<file path="src/rtl/event_scheduler.sv">
`default_nettype none
// ============================================================================
// Module : event_scheduler
// Timestamps input events and periodic deadlines, queues them in a small FIFO
// and issues them one at a time to the evaluator (valid/ready/done).
// Rev    : 1.0
// ============================================================================
module event_scheduler #(
  parameter int         DATA_W        = 64,
  parameter int         TS_W          = 64,
  parameter int         PERIOD_CYCLES = 500,
  parameter int         QUEUE_DEPTH   = 4,
  parameter logic [3:0] PERIODIC_MASK = 4'b1110
) (
  input  logic                     clk,
  input  logic                     rst,
  input  logic                     en,
  input  logic signed [DATA_W-1:0] input_0,
  input  logic                     new_input_0,
  output logic                     eval_valid,
  input  logic                     eval_ready,
  input  logic                     eval_done,
  output logic signed [DATA_W-1:0] eval_data,
  output logic [TS_W-1:0]          eval_ts,
  output logic                     enable_in0,
  output logic                     enable_out0,
  output logic                     enable_out1,
  output logic                     enable_out2,
  output logic                     enable_out3,
  output logic                     q_push,
  output logic                     q_push_valid,
  output logic                     q_pop,
  output logic                     q_pop_valid,
  output logic                     overflow
);

  localparam int c_per_w = (PERIOD_CYCLES > 2) ? $clog2(PERIOD_CYCLES) : 1;
  localparam int c_ptr_w = (QUEUE_DEPTH > 2) ? $clog2(QUEUE_DEPTH) : 1;
  localparam int c_cnt_w = $clog2(QUEUE_DEPTH + 1);
  localparam logic [c_per_w-1:0] c_period_last = c_per_w'(PERIOD_CYCLES - 1);
  localparam logic [c_cnt_w-1:0] c_full        = c_cnt_w'(QUEUE_DEPTH);

  typedef struct packed {
    logic [TS_W-1:0]   ts;
    logic              in_flag;
    logic              dl_flag;
    logic [DATA_W-1:0] data;
  } entry_t;

  typedef enum logic [1:0] {
    IDLE  = 2'd0,
    ISSUE = 2'd1,
    BUSY  = 2'd2
  } state_t;

  logic [TS_W-1:0]    ts_q, ts_d;
  logic [c_per_w-1:0] period_q, period_d;
  entry_t             mem_q [QUEUE_DEPTH];
  entry_t             mem_d [QUEUE_DEPTH];
  logic [c_ptr_w-1:0] wr_ptr_q, wr_ptr_d;
  logic [c_ptr_w-1:0] rd_ptr_q, rd_ptr_d;
  logic [c_cnt_w-1:0] count_q, count_d;
  state_t             state_q, state_d;
  entry_t             lat_q, lat_d;
  logic               overflow_q, overflow_d;

  logic   w_deadline;
  logic   w_event;
  logic   w_full;
  logic   w_empty;
  logic   w_pop;
  logic   w_accept;
  logic   w_active;
  entry_t w_new_entry;
  entry_t w_cur;
  logic [3:0] w_out_en;

  always_comb begin
    w_deadline          = (period_q == c_period_last);
    w_event             = en & ~rst & (new_input_0 | w_deadline);
    w_full              = (count_q == c_full);
    w_empty             = (count_q == '0);
    w_pop               = en & ~rst & (state_q == ISSUE) & eval_ready;
    // A full FIFO still takes the new event when the head leaves this cycle.
    w_accept            = w_event & (~w_full | w_pop);
    w_new_entry.ts      = ts_q;
    w_new_entry.in_flag = new_input_0;
    w_new_entry.dl_flag = w_deadline;
    w_new_entry.data    = new_input_0 ? input_0 : '0;
  end

  always_comb begin
    ts_d       = ts_q;
    period_d   = period_q;
    mem_d      = mem_q;
    wr_ptr_d   = wr_ptr_q;
    rd_ptr_d   = rd_ptr_q;
    count_d    = count_q;
    state_d    = state_q;
    lat_d      = lat_q;
    overflow_d = overflow_q;

    if (en) begin
      ts_d     = ts_q + TS_W'(1);
      period_d = w_deadline ? '0 : period_q + c_per_w'(1);

      if (w_accept) begin
        mem_d[wr_ptr_q] = w_new_entry;
        wr_ptr_d        = wr_ptr_q + c_ptr_w'(1);
      end
      if (w_pop) begin
        rd_ptr_d = rd_ptr_q + c_ptr_w'(1);
      end
      case ({w_accept, w_pop})
        2'b10:   count_d = count_q + c_cnt_w'(1);
        2'b01:   count_d = count_q - c_cnt_w'(1);
        default: count_d = count_q;
      endcase
      if (w_event && !w_accept) begin
        overflow_d = 1'b1;
      end

      case (state_q)
        IDLE: begin
          if (!w_empty) state_d = ISSUE;
        end
        ISSUE: begin
          if (w_pop) begin
            lat_d   = mem_q[rd_ptr_q];
            state_d = BUSY;
          end
        end
        BUSY: begin
          if (eval_done) state_d = IDLE;
        end
        default: state_d = IDLE;
      endcase
    end
  end

  always_ff @(posedge clk) begin
    if (rst) begin
      ts_q       <= '0;
      period_q   <= '0;
      wr_ptr_q   <= '0;
      rd_ptr_q   <= '0;
      count_q    <= '0;
      state_q    <= IDLE;
      lat_q      <= '0;
      overflow_q <= 1'b0;
      for (int i = 0; i < QUEUE_DEPTH; i++) begin
        mem_q[i] <= '0;
      end
    end else begin
      ts_q       <= ts_d;
      period_q   <= period_d;
      wr_ptr_q   <= wr_ptr_d;
      rd_ptr_q   <= rd_ptr_d;
      count_q    <= count_d;
      state_q    <= state_d;
      lat_q      <= lat_d;
      overflow_q <= overflow_d;
      mem_q      <= mem_d;
    end
  end

  // ISSUE shows the live FIFO head; BUSY shows the copy taken at the pop.
  always_comb begin
    w_active = (state_q == ISSUE) || (state_q == BUSY);
    w_cur    = (state_q == BUSY) ? lat_q : mem_q[rd_ptr_q];
    for (int i = 0; i < 4; i++) begin
      w_out_en[i] = w_active & (PERIODIC_MASK[i] ? w_cur.dl_flag : w_cur.in_flag);
    end
  end

  assign eval_valid   = (state_q == ISSUE);
  assign eval_data    = w_active ? w_cur.data : '0;
  assign eval_ts      = w_active ? w_cur.ts : '0;
  assign enable_in0   = w_active & w_cur.in_flag;
  assign enable_out0  = w_out_en[0];
  assign enable_out1  = w_out_en[1];
  assign enable_out2  = w_out_en[2];
  assign enable_out3  = w_out_en[3];
  assign q_push       = w_event;
  assign q_push_valid = w_accept;
  assign q_pop        = w_pop;
  assign q_pop_valid  = ~w_empty;
  assign overflow     = overflow_q;

endmodule
`default_nettype wire

</file>
<file path="config.mk">
export PLATFORM = asap7
export DESIGN_NAME = event_scheduler
export DESIGN_NICKNAME = d
export VERILOG_FILES = /design/src/rtl/event_scheduler.sv
export SDC_FILE = /design/constraint.sdc
export NUM_CORES = 2
export LEC_CHECK = 0
export ABC_AREA = 1
export BUFFER_PORTS_ARGS = -buffer_cell BUFx2_ASAP7_75t_R
export CORE_ASPECT_RATIO = 1.25
export CORE_MARGIN = 3
export CORE_UTILIZATION = 40
export CORNER = BC
export DETAILED_ROUTE_END_ITERATION = 6
export GPL_ROUTABILITY_DRIVEN = 1
export HOLD_SLACK_MARGIN = 3.0
export PLACE_DENSITY = 0.61
export SYNTH_ARGS = -nofsm -noshare
export SYNTH_HDL_FRONTEND = slang
export SYNTH_SLANG_ARGS = --single-unit
</file>
<file path="constraint.sdc">
# times in ps, capacitances in fF
create_clock -name clk -period 320 [get_ports clk]
set_input_delay 80 -clock clk [delete_from_list [all_inputs] [get_ports clk]]
set_output_delay 80 -clock clk [all_outputs]
set_load 5 [all_outputs]
</file>
<file path="asap7_excerpts/config.mk">
# Excerpt of asap7/config.mk
# The design's config.mk overrides what is set with ?=.
export DONT_USE_CELLS          = *x1p*_ASAP7* *xp*_ASAP7*
export DONT_USE_CELLS          += SDF* ICG*
export PLACE_DENSITY ?= 0.60
export MIN_ROUTING_LAYER       ?= M2
export MIN_CLK_ROUTING_LAYER   ?= M4
export MAX_ROUTING_LAYER       ?= M7
</file>
<file path="asap7_excerpts/tech.lef">
# Excerpt of asap7/lef/asap7_tech_1x_201209.lef
LAYER M1
  TYPE ROUTING ;
  DIRECTION VERTICAL ;
  PITCH 0.036 ;
  WIDTH 0.018 ;
END M1
LAYER M2
  TYPE ROUTING ;
  DIRECTION HORIZONTAL ;
  WIDTH 0.018 ;
  PITCH 0.045 0.036 ;
END M2
LAYER M3
  TYPE ROUTING ;
  DIRECTION VERTICAL ;
  PITCH 0.036 ;
  WIDTH 0.018 ;
END M3
LAYER M4
  TYPE ROUTING ;
  DIRECTION HORIZONTAL ;
  PITCH 0.048 ;
  WIDTH 0.024 ;
END M4
LAYER M5
  TYPE ROUTING ;
  DIRECTION VERTICAL ;
  PITCH 0.048 ;
  WIDTH 0.024 ;
END M5
LAYER M6
  TYPE ROUTING ;
  DIRECTION HORIZONTAL ;
  PITCH 0.064 ;
  WIDTH 0.032 ;
END M6
LAYER M7
  TYPE ROUTING ;
  DIRECTION VERTICAL ;
  PITCH 0.064 ;
  WIDTH 0.032 ;
  TYPE ROUTING ;
  DIRECTION VERTICAL ;
END M7
# Excerpt of asap7/lef/asap7sc7p5t_28_R_1x_220121a.lef
SITE asap7sc7p5t
  CLASS CORE ;
  SIZE 0.054 BY 0.270 ;
END asap7sc7p5t
</file>
<file path="asap7_excerpts/setRC.tcl">
# Excerpt of asap7/setRC.tcl
# kohm/um and fF/um, for estimates until the routed wires are extracted.
set_layer_rc -layer M2 -resistance 4.62311E-02 -capacitance 1.84542E-01
set_layer_rc -layer M3 -resistance 3.63251E-02 -capacitance 1.53955E-01
set_layer_rc -layer M4 -resistance 2.03083E-02 -capacitance 1.89434E-01
set_layer_rc -layer M5 -resistance 1.93005E-02 -capacitance 1.71593E-01
set_layer_rc -layer M6 -resistance 1.18619E-02 -capacitance 1.76146E-01
set_layer_rc -layer M7 -resistance 1.25311E-02 -capacitance 1.47030E-01
set_wire_rc -signal -resistance 3.23151E-02 -capacitance 1.73323E-01
set_wire_rc -clock -resistance 5.13971E-02 -capacitance 1.44549E-01
</file>
<file path="asap7_excerpts/cells.lib">
/* An excerpt, not the whole library; the values are those that the flow read. It holds, for a
   selection of cell families, the type with the most instances after synthesis. It also covers part
   of the worst setup path after synthesis. Delay tables are given for some arcs of that path, cut
   to the rows and columns near its slews and loads. Further tables are examples, with their first
   few index points only. Units and nominal conditions, the same in each file, are given once.
   Everything else is left out. */
/* asap7/lib/NLDM/asap7sc7p5t_AO_RVT_FF_nldm_211120.lib.gz */
library (asap7sc7p5t_AO_RVT_FF_nldm_211120) {
  delay_model : table_lookup;
  capacitive_load_unit (1,ff);
  leakage_power_unit : "1pW";
  time_unit : "1ps";
  voltage_unit : "1V";
  input_threshold_pct_fall : 50;
  input_threshold_pct_rise : 50;
  nom_temperature : 0;
  nom_voltage : 0.77;
  output_threshold_pct_fall : 50;
  output_threshold_pct_rise : 50;
  slew_lower_threshold_pct_fall : 10;
  slew_lower_threshold_pct_rise : 10;
  slew_upper_threshold_pct_fall : 90;
  slew_upper_threshold_pct_rise : 90;
  operating_conditions (PVT_0P77V_0C) {
    process : 1;
    temperature : 0;
    voltage : 0.77;
  }
  cell (AO21x1_ASAP7_75t_R) {
    area : 0.08748;
    leakage_power () {
      value : 82.0151;
    }
    pin (Y) {
      direction : output;
      function : "(A1 * A2) + (B)";
      max_capacitance : 46.08;
    }
    pin (A1) {
      direction : input;
      capacitance : 0.620008;
    }
    pin (A2) {
      direction : input;
      capacitance : 0.634173;
    }
    pin (B) {
      direction : input;
      capacitance : 0.634463;
    }
  }
}
/* asap7/lib/NLDM/asap7sc7p5t_INVBUF_RVT_FF_nldm_220122.lib.gz */
library (asap7sc7p5t_INVBUF_RVT_FF_nldm_211120) {
  lu_table_template (delay_template_7x7_x1) {
    variable_1 : input_net_transition;
    variable_2 : total_output_net_capacitance;
  }
  cell (BUFx2_ASAP7_75t_R) {
    area : 0.0729;
    pin (Y) {
      direction : output;
      function : "A";
      max_capacitance : 92.16;
      timing () {
        related_pin : "A";
        timing_sense : positive_unate;
        timing_type : combinational;
        cell_rise (delay_template_7x7_x1) {
          index_1 ("20, 40");
          index_2 ("5.76, 11.52");
          values ( \
            "23.4934, 31.2509", \
            "27.2907, 35.1222" \
          );
        }
      }
    }
    pin (A) {
      direction : input;
      capacitance : 0.577042;
    }
  }
  cell (INVx1_ASAP7_75t_R) {
    area : 0.04374;
    pin (Y) {
      direction : output;
      function : "!A";
      max_capacitance : 46.08;
      timing () {
        related_pin : "A";
        timing_sense : negative_unate;
        timing_type : combinational;
        cell_rise (delay_template_7x7_x1) {
          index_1 ("10, 20");
          index_2 ("2.88, 5.76");
          values ( \
            "12.5882, 20.1878", \
            "16.0743, 23.6779" \
          );
        }
      }
    }
    pin (A) {
      direction : input;
      capacitance : 0.683716;
    }
  }
}
/* asap7/lib/NLDM/asap7sc7p5t_OA_RVT_FF_nldm_211120.lib.gz */
library (asap7sc7p5t_OA_RVT_FF_nldm_211120) {
  cell (OAI21x1_ASAP7_75t_R) {
    area : 0.11664;
    leakage_power () {
      value : 91.5746;
    }
    pin (Y) {
      direction : output;
      function : "(!A1 * !A2) + (!B)";
      max_capacitance : 46.08;
    }
    pin (A1) {
      direction : input;
      capacitance : 1.23921;
    }
    pin (A2) {
      direction : input;
      capacitance : 1.07892;
    }
    pin (B) {
      direction : input;
      capacitance : 1.37889;
    }
  }
}
/* asap7/lib/NLDM/asap7sc7p5t_SIMPLE_RVT_FF_nldm_211120.lib.gz */
library (asap7sc7p5t_SIMPLE_RVT_FF_nldm_250407) {
  lu_table_template (delay_template_7x7) {
    variable_1 : input_net_transition;
    variable_2 : total_output_net_capacitance;
  }
  cell (NAND2x1_ASAP7_75t_R) {
    area : 0.08748;
    pin (Y) {
      direction : output;
      function : "(!A) + (!B)";
      max_capacitance : 46.08;
      timing () {
        related_pin : "B";
        timing_sense : negative_unate;
        timing_type : combinational;
        cell_fall (delay_template_7x7) {
          index_1 ("10, 20");
          index_2 ("0.72, 1.44, 2.88");
          values ( \
            "6.2146, 8.04685, 11.0664", \
            "7.52647, 9.95867, 13.8238" \
          );
        }
      }
    }
    pin (A) {
      direction : input;
      capacitance : 1.07898;
    }
    pin (B) {
      direction : input;
      capacitance : 1.08055;
    }
  }
  cell (NOR2x1_ASAP7_75t_R) {
    area : 0.08748;
    cell_leakage_power : 45.8729;
    leakage_power () {
      value : 45.8729;
    }
    pin (Y) {
      direction : output;
      function : "(!A * !B)";
      max_capacitance : 46.08;
    }
    pin (A) {
      direction : input;
      capacitance : 1.08944;
    }
    pin (B) {
      direction : input;
      capacitance : 1.10419;
    }
  }
  cell (NOR2x2_ASAP7_75t_R) {
    area : 0.1458;
    pin (Y) {
      direction : output;
      function : "(!A * !B)";
      max_capacitance : 92.16;
      timing () {
        related_pin : "B";
        timing_sense : negative_unate;
        timing_type : combinational;
        cell_rise (delay_template_7x7) {
          index_1 ("10, 20, 40");
          index_2 ("1.44, 2.88, 5.76");
          values ( \
            "7.48035, 9.57951, 13.4041", \
            "9.25752, 12.0381, 16.54", \
            "11.6423, 15.2468, 21.14" \
          );
        }
      }
    }
    pin (A) {
      direction : input;
      capacitance : 2.10831;
    }
    pin (B) {
      direction : input;
      capacitance : 2.22658;
    }
  }
}
/* asap7/lib/NLDM/asap7sc7p5t_SEQ_RVT_FF_nldm_220123.lib */
library (asap7sc7p5t_SEQ_RVT_FF_nldm_220123) {
  power_lut_template (passive_power_template_7x1) {
    variable_1 : input_transition_time;
  }
  cell (DFFHQNx1_ASAP7_75t_R) {
    area : 0.2916;
    leakage_power () {
      value : 150.698;
    }
    pin (QN) {
      direction : output;
      function : "IQN";
      max_capacitance : 46.08;
    }
    pin (CLK) {
      direction : input;
      capacitance : 0.52201;
      internal_power () {
        when : "(!D * !QN)";
        fall_power (passive_power_template_7x1) {
          index_1 ("5, 10");
          values ( \
            "0.729938, 0.724046" \
          );
        }
      }
    }
    pin (D) {
      direction : input;
      capacitance : 0.62135;
    }
    ff (IQN,IQNN) {
      clocked_on : "CLK";
      next_state : "!D";
    }
  }
}
</file>
Yosys cells after proc, flatten, opt, wreduce, memory -nomap -nowiden
Cells that the tools add are included.

storage, ports and cells
  input bits = 70
  flip-flop bits (word level) = 733
  word-level logic and storage cells = 88

operators by class
  magnitude comparators = 3
  bitwise logic cells = 14
  add/subtract/negate cells = 6
  equality and inequality tests = 9
  muxes and demuxes = 16
  reductions and logical operators = 13

operators by type and width
  cell                                                                   number
  520-bit bitwise mux                                                    1
  130-bit 2-to-1 mux                                                     4
  130-bit binary-select mux with 2-bit select                            1
  130-bit demux with 2-bit select                                        1
  64-bit 2-to-1 mux                                                      3
  64-bit by 1-bit adder with 64-bit output, second input constant        1
  9-bit by 1-bit adder with 9-bit output, second input constant          1
  9-bit equality test, second input constant                             1
  9-bit 2-to-1 mux                                                       1
  2-bit AND reduction                                                    4
  1-bit AND                                                              7
  3-bit >= comparator, second input constant                             2
  2-bit 2-to-1 mux                                                       3
  2-bit NOT with 3-bit output                                            2
  2-bit case mux with 3 select lines                                     1
  3-bit case mux with 2 select lines                                     1
  2-bit by 1-bit adder with 2-bit output, second input constant          2
  2-bit by 1-bit equality test with 1-bit output, second input constant  2
  2-bit equality test, second input constant                             2
  2-bit != test, second input constant                                   2
  4-bit AND reduction                                                    1
  3-bit by 1-bit adder with 3-bit output, second input constant          1
  3-bit equality test, second input constant                             1
  3-bit logical NOT                                                      1
  other kinds (11)                                                       15

Depth between registers and ports, before layout
  depth in word-level cells = 9
  mapped depth = 13
  depth with buffers taken out = 11

Least setup slack after synthesis
No wires, ideal clock.

  path type = input-to-output
  start point = input en
  end point = output q_pop
  slack = 25.5 ps
  arrival time = 214.5 ps
  stages on the path = 8
  cells stage by stage = BUFx3 INVx2 NOR2x2 NAND2x1 OR2x2 BUFx3 INVx1 BUFx2

between the ends
  word-level cells in the longest chain between the ends = 3

ends and longest elaborated chain
  element                  line  source
  from (decl)              17    input logic en,
  1-bit AND (3 in series)  83    w_pop = en & ~rst & (state_q == ISSUE) & eval_ready;
  to (decl)                32    output logic q_pop,

No other way between the ends.

Worst setup path after layout
  start point = register rd_ptr_q[1]
  end point = output eval_data[4]

between the ends
  word-level cells in the longest chain between the ends = 6

ends and longest elaborated chain
  element                                                 line  source
  from (decl)                                             61    logic [c_ptr_w-1:0] rd_ptr_q, rd_ptr_d;
  from (signal assigned)                                  158   rd_ptr_q <= rd_ptr_d;
  2-bit NOT with 3-bit output (implied by the code)       170   w_cur = (state_q == BUSY) ? lat_q : mem_q[rd_ptr_q];
  130-bit binary-select mux with 2-bit select             170
  130-bit 2-to-1 mux (implied by the code) (2 in series)  170
  130-bit 2-to-1 mux                                      170
  64-bit 2-to-1 mux                                       177   assign eval_data = w_active ? w_cur.data : '0;
  to (decl)                                               23    output logic signed [DATA_W-1:0] eval_data,

No other way between the ends. The select of a mux whose other input is x is not followed.

Use of the excerpt's cells after synthesis
cells by type
  library cell                   number  area (um2)
  AO21x1                         791     69.197
  DFFHQNx1                       733     213.743
  NOR2x1                         368     32.193
  OAI21x1                        303     35.342
  BUFx2                          242     17.642
  INVx1                          242     10.585
  NAND2x1                        204     17.846
  NOR2x2                         4       0.583
  types not in the excerpt (24)  1286    148.862
  total                          4173    545.992

Cell delays on the worst setup path before layout
No wires, ideal clock.

launch
  path type = input-to-output
  input arrival = 80.0 ps

arc by arc
  library cell  arc     edge in and out  input transition (ps)  fanout  load (fF)  cell delay (ps)  arrival at the output (ps)
  BUFx3         A to Y  rise to rise     0.0                    10      6.79       15.6             95.6
  INVx2         A to Y  rise to fall     16.6                   3       3.45       9.9              105.5
  NOR2x2        B to Y  fall to rise     12.3                   3       2.99       10.3             115.8
  NAND2x1       B to Y  rise to fall     13.6                   2       1.18       8.0              123.8
  OR2x2         B to Y  fall to fall     10.1                   2       1.77       18.3             142.1
  BUFx3         A to Y  fall to fall     8.9                    10      7.82       19.5             161.6
  INVx1         A to Y  fall to rise     16.1                   8       5.09       20.5             182.1
  BUFx2         A to Y  rise to rise     32.8                   10      10.53      32.4             214.5

at the end point
  arrival time = 214.5 ps
  data required time = 240.0 ps
  slack = 25.5 ps

==> results.md <==
* Status: finished, violations left
* Violated checks: negative setup slack
* M2 WL at 5450 µm
* Post-Syn Nets at 4243
* Root Buffer: BUFx8
* First-pass GRT wire length at 19200 µm
* Number of global-route vias before repair at 32900
* Fmax at 2.68 GHz
* Post-synthesis cell type count at 32
* Inserted Diodes at 0
* Final slew viol count at 0
* Mapped Cells at 4173
* Simple-Gate Fraction of Synth Area at 12.7%
* CTS tree: built
* Number of core rows at 152
* Clock share of power at 39.3%
* Adder-Cell Fraction of Synth Area at 0%
* Critical path class: reg -> out
* Worst-path clk slew at 19 ps
* Largest family of logic cells by synthesized area: compound AO/OA/AOI/OAI gates
* Flop2flop setup slack at 10 ps
* Post-synthesis sequential area ratio at 39.1%
* Max FO, Critical Path at 8
* XOR/XNOR Fraction of Synth Area at 0.0587%
* Mapped Avg Cell Area at 0.131 µm²
* Crit path DAT at 293 ps
* Hold-fix buffers, CTS at 0
* Vert. Die Dim at 47.3 µm
* Total core area at 1350 µm²
* Remaining DRCs at 0
* CTS H-Tree Depth at 2
* Vias at 37500
* Final min period at 373 ps
* Worst Hold Class: in -> reg
* Mapped cell area at 546 µm²
* Final Util at 44.6%
* DP Wirelength at 8770 µm
* Compound-Gate Fraction of Synth Area at 39.5%
* PortBufs at 208
* Warnings from Yosys at 1
* Worst Path Buf+Inv at 6
* Total power at 7.09 mW
* #FFs+latches synth at 733
* CP delay by family, top: buffers and inverters
* Vias per cell at 7.84
* Flop pwr share at 50.5%
* CTS max path bufs at 3
* Max Cap Violations at 0
* Fin Hold WS at 24.4 ps
* Post-synth top area share at 39.1%
* Int Pwr at 5.35 mW
* Lkg Pwr at 409 nW
* Largest net degree at the start of global routing at 129
* Layout area overhead at 10.7%
* Switch share at 24.6%
* Final setup violation count at 134
* Setup TNS at -5833 ps
* Slowest-stage cell, CP: DFFHQNx3
* Gr ovfl total at 0
* Drt initial violations at 559
* Top cells by area, synth: DFFHQNx1 (39%), AO21x1 (13%), AOI21x1 (12%)
* IO Count at 209
* RSZ-0062 raised after global routing: true
* Period utilization at 117%
* Critical path capture point type: primary output
* Filler cells at 6776
* Largest area contributor in the netlist: DFFHQNx1
* Worst path setup slack after routing at -53.3 ps
* Clock Latency Late Sink at 77 ps
* Clock skew at 8.82 ps
* Peak supply drop at 5.45 mV
* ANT nets after route at 0
* PwrDens at 11700 nW/µm²
* Fraction of layout cells with a size suffix above 1 at 22.5%
* Worst rel slew slack at 26.1%
* P_sw at 1.74 mW
* Power share of the combinational group at 10.2%
* Global Route Usage Sum at 8.08%
* Slowest stage delay, CP at 50 ps
* Full die area at 1850 µm²
* DR WL/cell at 2.80 µm
* Initial Utilization at 40.3%
* Hold Fails Final Rpt at 0
* Routed wl M3 at 6590 µm
* Crit path launch type: flop
* Worst-Margin Slew at 236 ps
* Final GP Congestion at 0.551
* CTS buffer count at 40
* Drt pass-1 iters at 4
* Worst-path cell chain: BUFx6f -> BUFx6f -> BUFx12f -> BUFx3 -> BUFx12f -> AO21x1 -> AO21x1 -> NAND2x2 -> AO22x1 -> BUFx3
* CP Data Required Time at 240 ps
* Chip width at 39.0 µm
* M4 WL at 1040 µm
* Clk sink count at 733
* Fin nets at 4438
* Total wire length at 13400 µm
==> logic make-up after synthesis <==
group                     Yosys count
AOI/OAI and AO/OA                2064
DFF                               733
xor gates and xnor gates            2
buffers and inverters             622
and+or+nand+nor                   752
==> power by group through the flow <==
stage                     clock [mW]  sequential (mW)  combinational [mW]
after floorplan                    0             3.69               0.558
after global placement             0             3.70               0.679
after detailed placement           0             3.70               0.682
after CTS                       2.82             3.58               0.693
after global routing            2.90             3.58               0.760
final                           2.78             3.58               0.727
==> final cells by class <==
cell class / instances / area (µm²) / share of cell area [%]
multi-input combinational: 2818 / 286 / 47.2
sequential: 733 / 214 / 35.4
timing repair buffer: 530 / 65.0 / 10.8
clock buffer: 67 / 17.2 / 2.85
tap: 381 / 11.1 / 1.84
inverter: 245 / 11.1 / 1.83
clock inverter: 4 / 0.685 / 0.113
==> path summary, 6_finish.rpt <==
path | startpoint | endpoint | cells after the start
max | rd_ptr_q[1]$_SDFFE_PP0P_ | eval_data[4] | 10
min | input_0[2] | mem_q[262]$_SDFFE_PP0P_ | 3
min reg2reg | mem_q[201]$_SDFFE_PP0P_ | mem_q[201]$_SDFFE_PP0P_ | 1
max reg2reg | state_q[1]$_SDFFE_PP0P_ | mem_q[482]$_SDFFE_PP0P_ | 12
==> repair_timing <==
action | CTS | global route
gates cloned | 16 | 32
pin swaps | 71 | 81
setup buffers | 16 | 60
setup endpoints to repair | 136 | 137
gates resized for setup | 175 | 206
==> flip-flops by register name, summed over array words and instances, names as in the netlist <==
name	flops
count_q	3
overflow	1
lat_q	130
state_q	2
mem_q	520
ts_q	64
period_q	9
rd_ptr_q	2
wr_ptr_q	2
==> cell usage after synthesis, drive strengths merged <==
cell type	count
NAND2	211
AND2	49
OR5	3
OR3	1
OR2	4
AND3	53
AND4	13
DFFHQN	733
BUF	377
NOR2	372
AOI21	548
OA21	287
XOR2	2
AOI211	3
AO21	792
AO22	130
AO32	1
OAI21	303
NAND3	19
INV	245
NOR3	12
OR4	15
==> placed cells by master (no fill, tap or decap), types with 4 or more instances in the layout <==
master / instances
AO22x1: 113
NAND2x1: 200
BUFx16f: 42
AND3x1: 53
BUFx8: 8
BUFx12f: 52
AO21x1: 791
INVx1: 236
BUFx24: 7
OA21x2: 287
AND4x1: 13
BUFx2: 90
OR4x1: 15
BUFx4f: 15
INVx5: 4
NOR2x1: 367
BUFx6f: 132
BUFx12: 7
AND2x2: 49
BUFx4: 6
NAND3x1: 19
OAI21x1: 303
DFFHQNx1: 728
NOR3x1: 12
AO22x2: 17
AOI21x1: 548
NAND2x2: 11
NOR2x2: 5
BUFx3: 238
==> through the flow <==
step | cell area (µm²) | setup WS [ps] | std cells
global route | 605 | -68.2 | 4778
CTS | 588 | -53.0 | 4689
detailed placement | 561 | 5.78 | 4586
global placement | 561 | 3.55 | 4586
floorplan | 546 | 25.5 | 4173
finish | 605 | -53.3 | 4778
==> worst reg2reg max path: stages (launching register included) <==
cell and delay, ps:
DFFHQNx2 53, NAND2x2 18, BUFx3 16, OR2x4 23
NAND2x2 10, NAND2x2 16, INVx5 12, BUFx3 16
BUFx3 14, NAND2x2 16, BUFx24 25, OAI21x1 61
AOI21x1 13
==> metal layers <==
layer,share of wire (%),track usage (%),vias up
M7,0,0,-
M5,2.3,1.37,0
M3,49,16.5,1459
M1,-,-,14700
M2,41,18.9,21200
M4,7.7,2.27,181
M6,0,0,0
No activity file was read; power rests on OpenSTA's default activity.
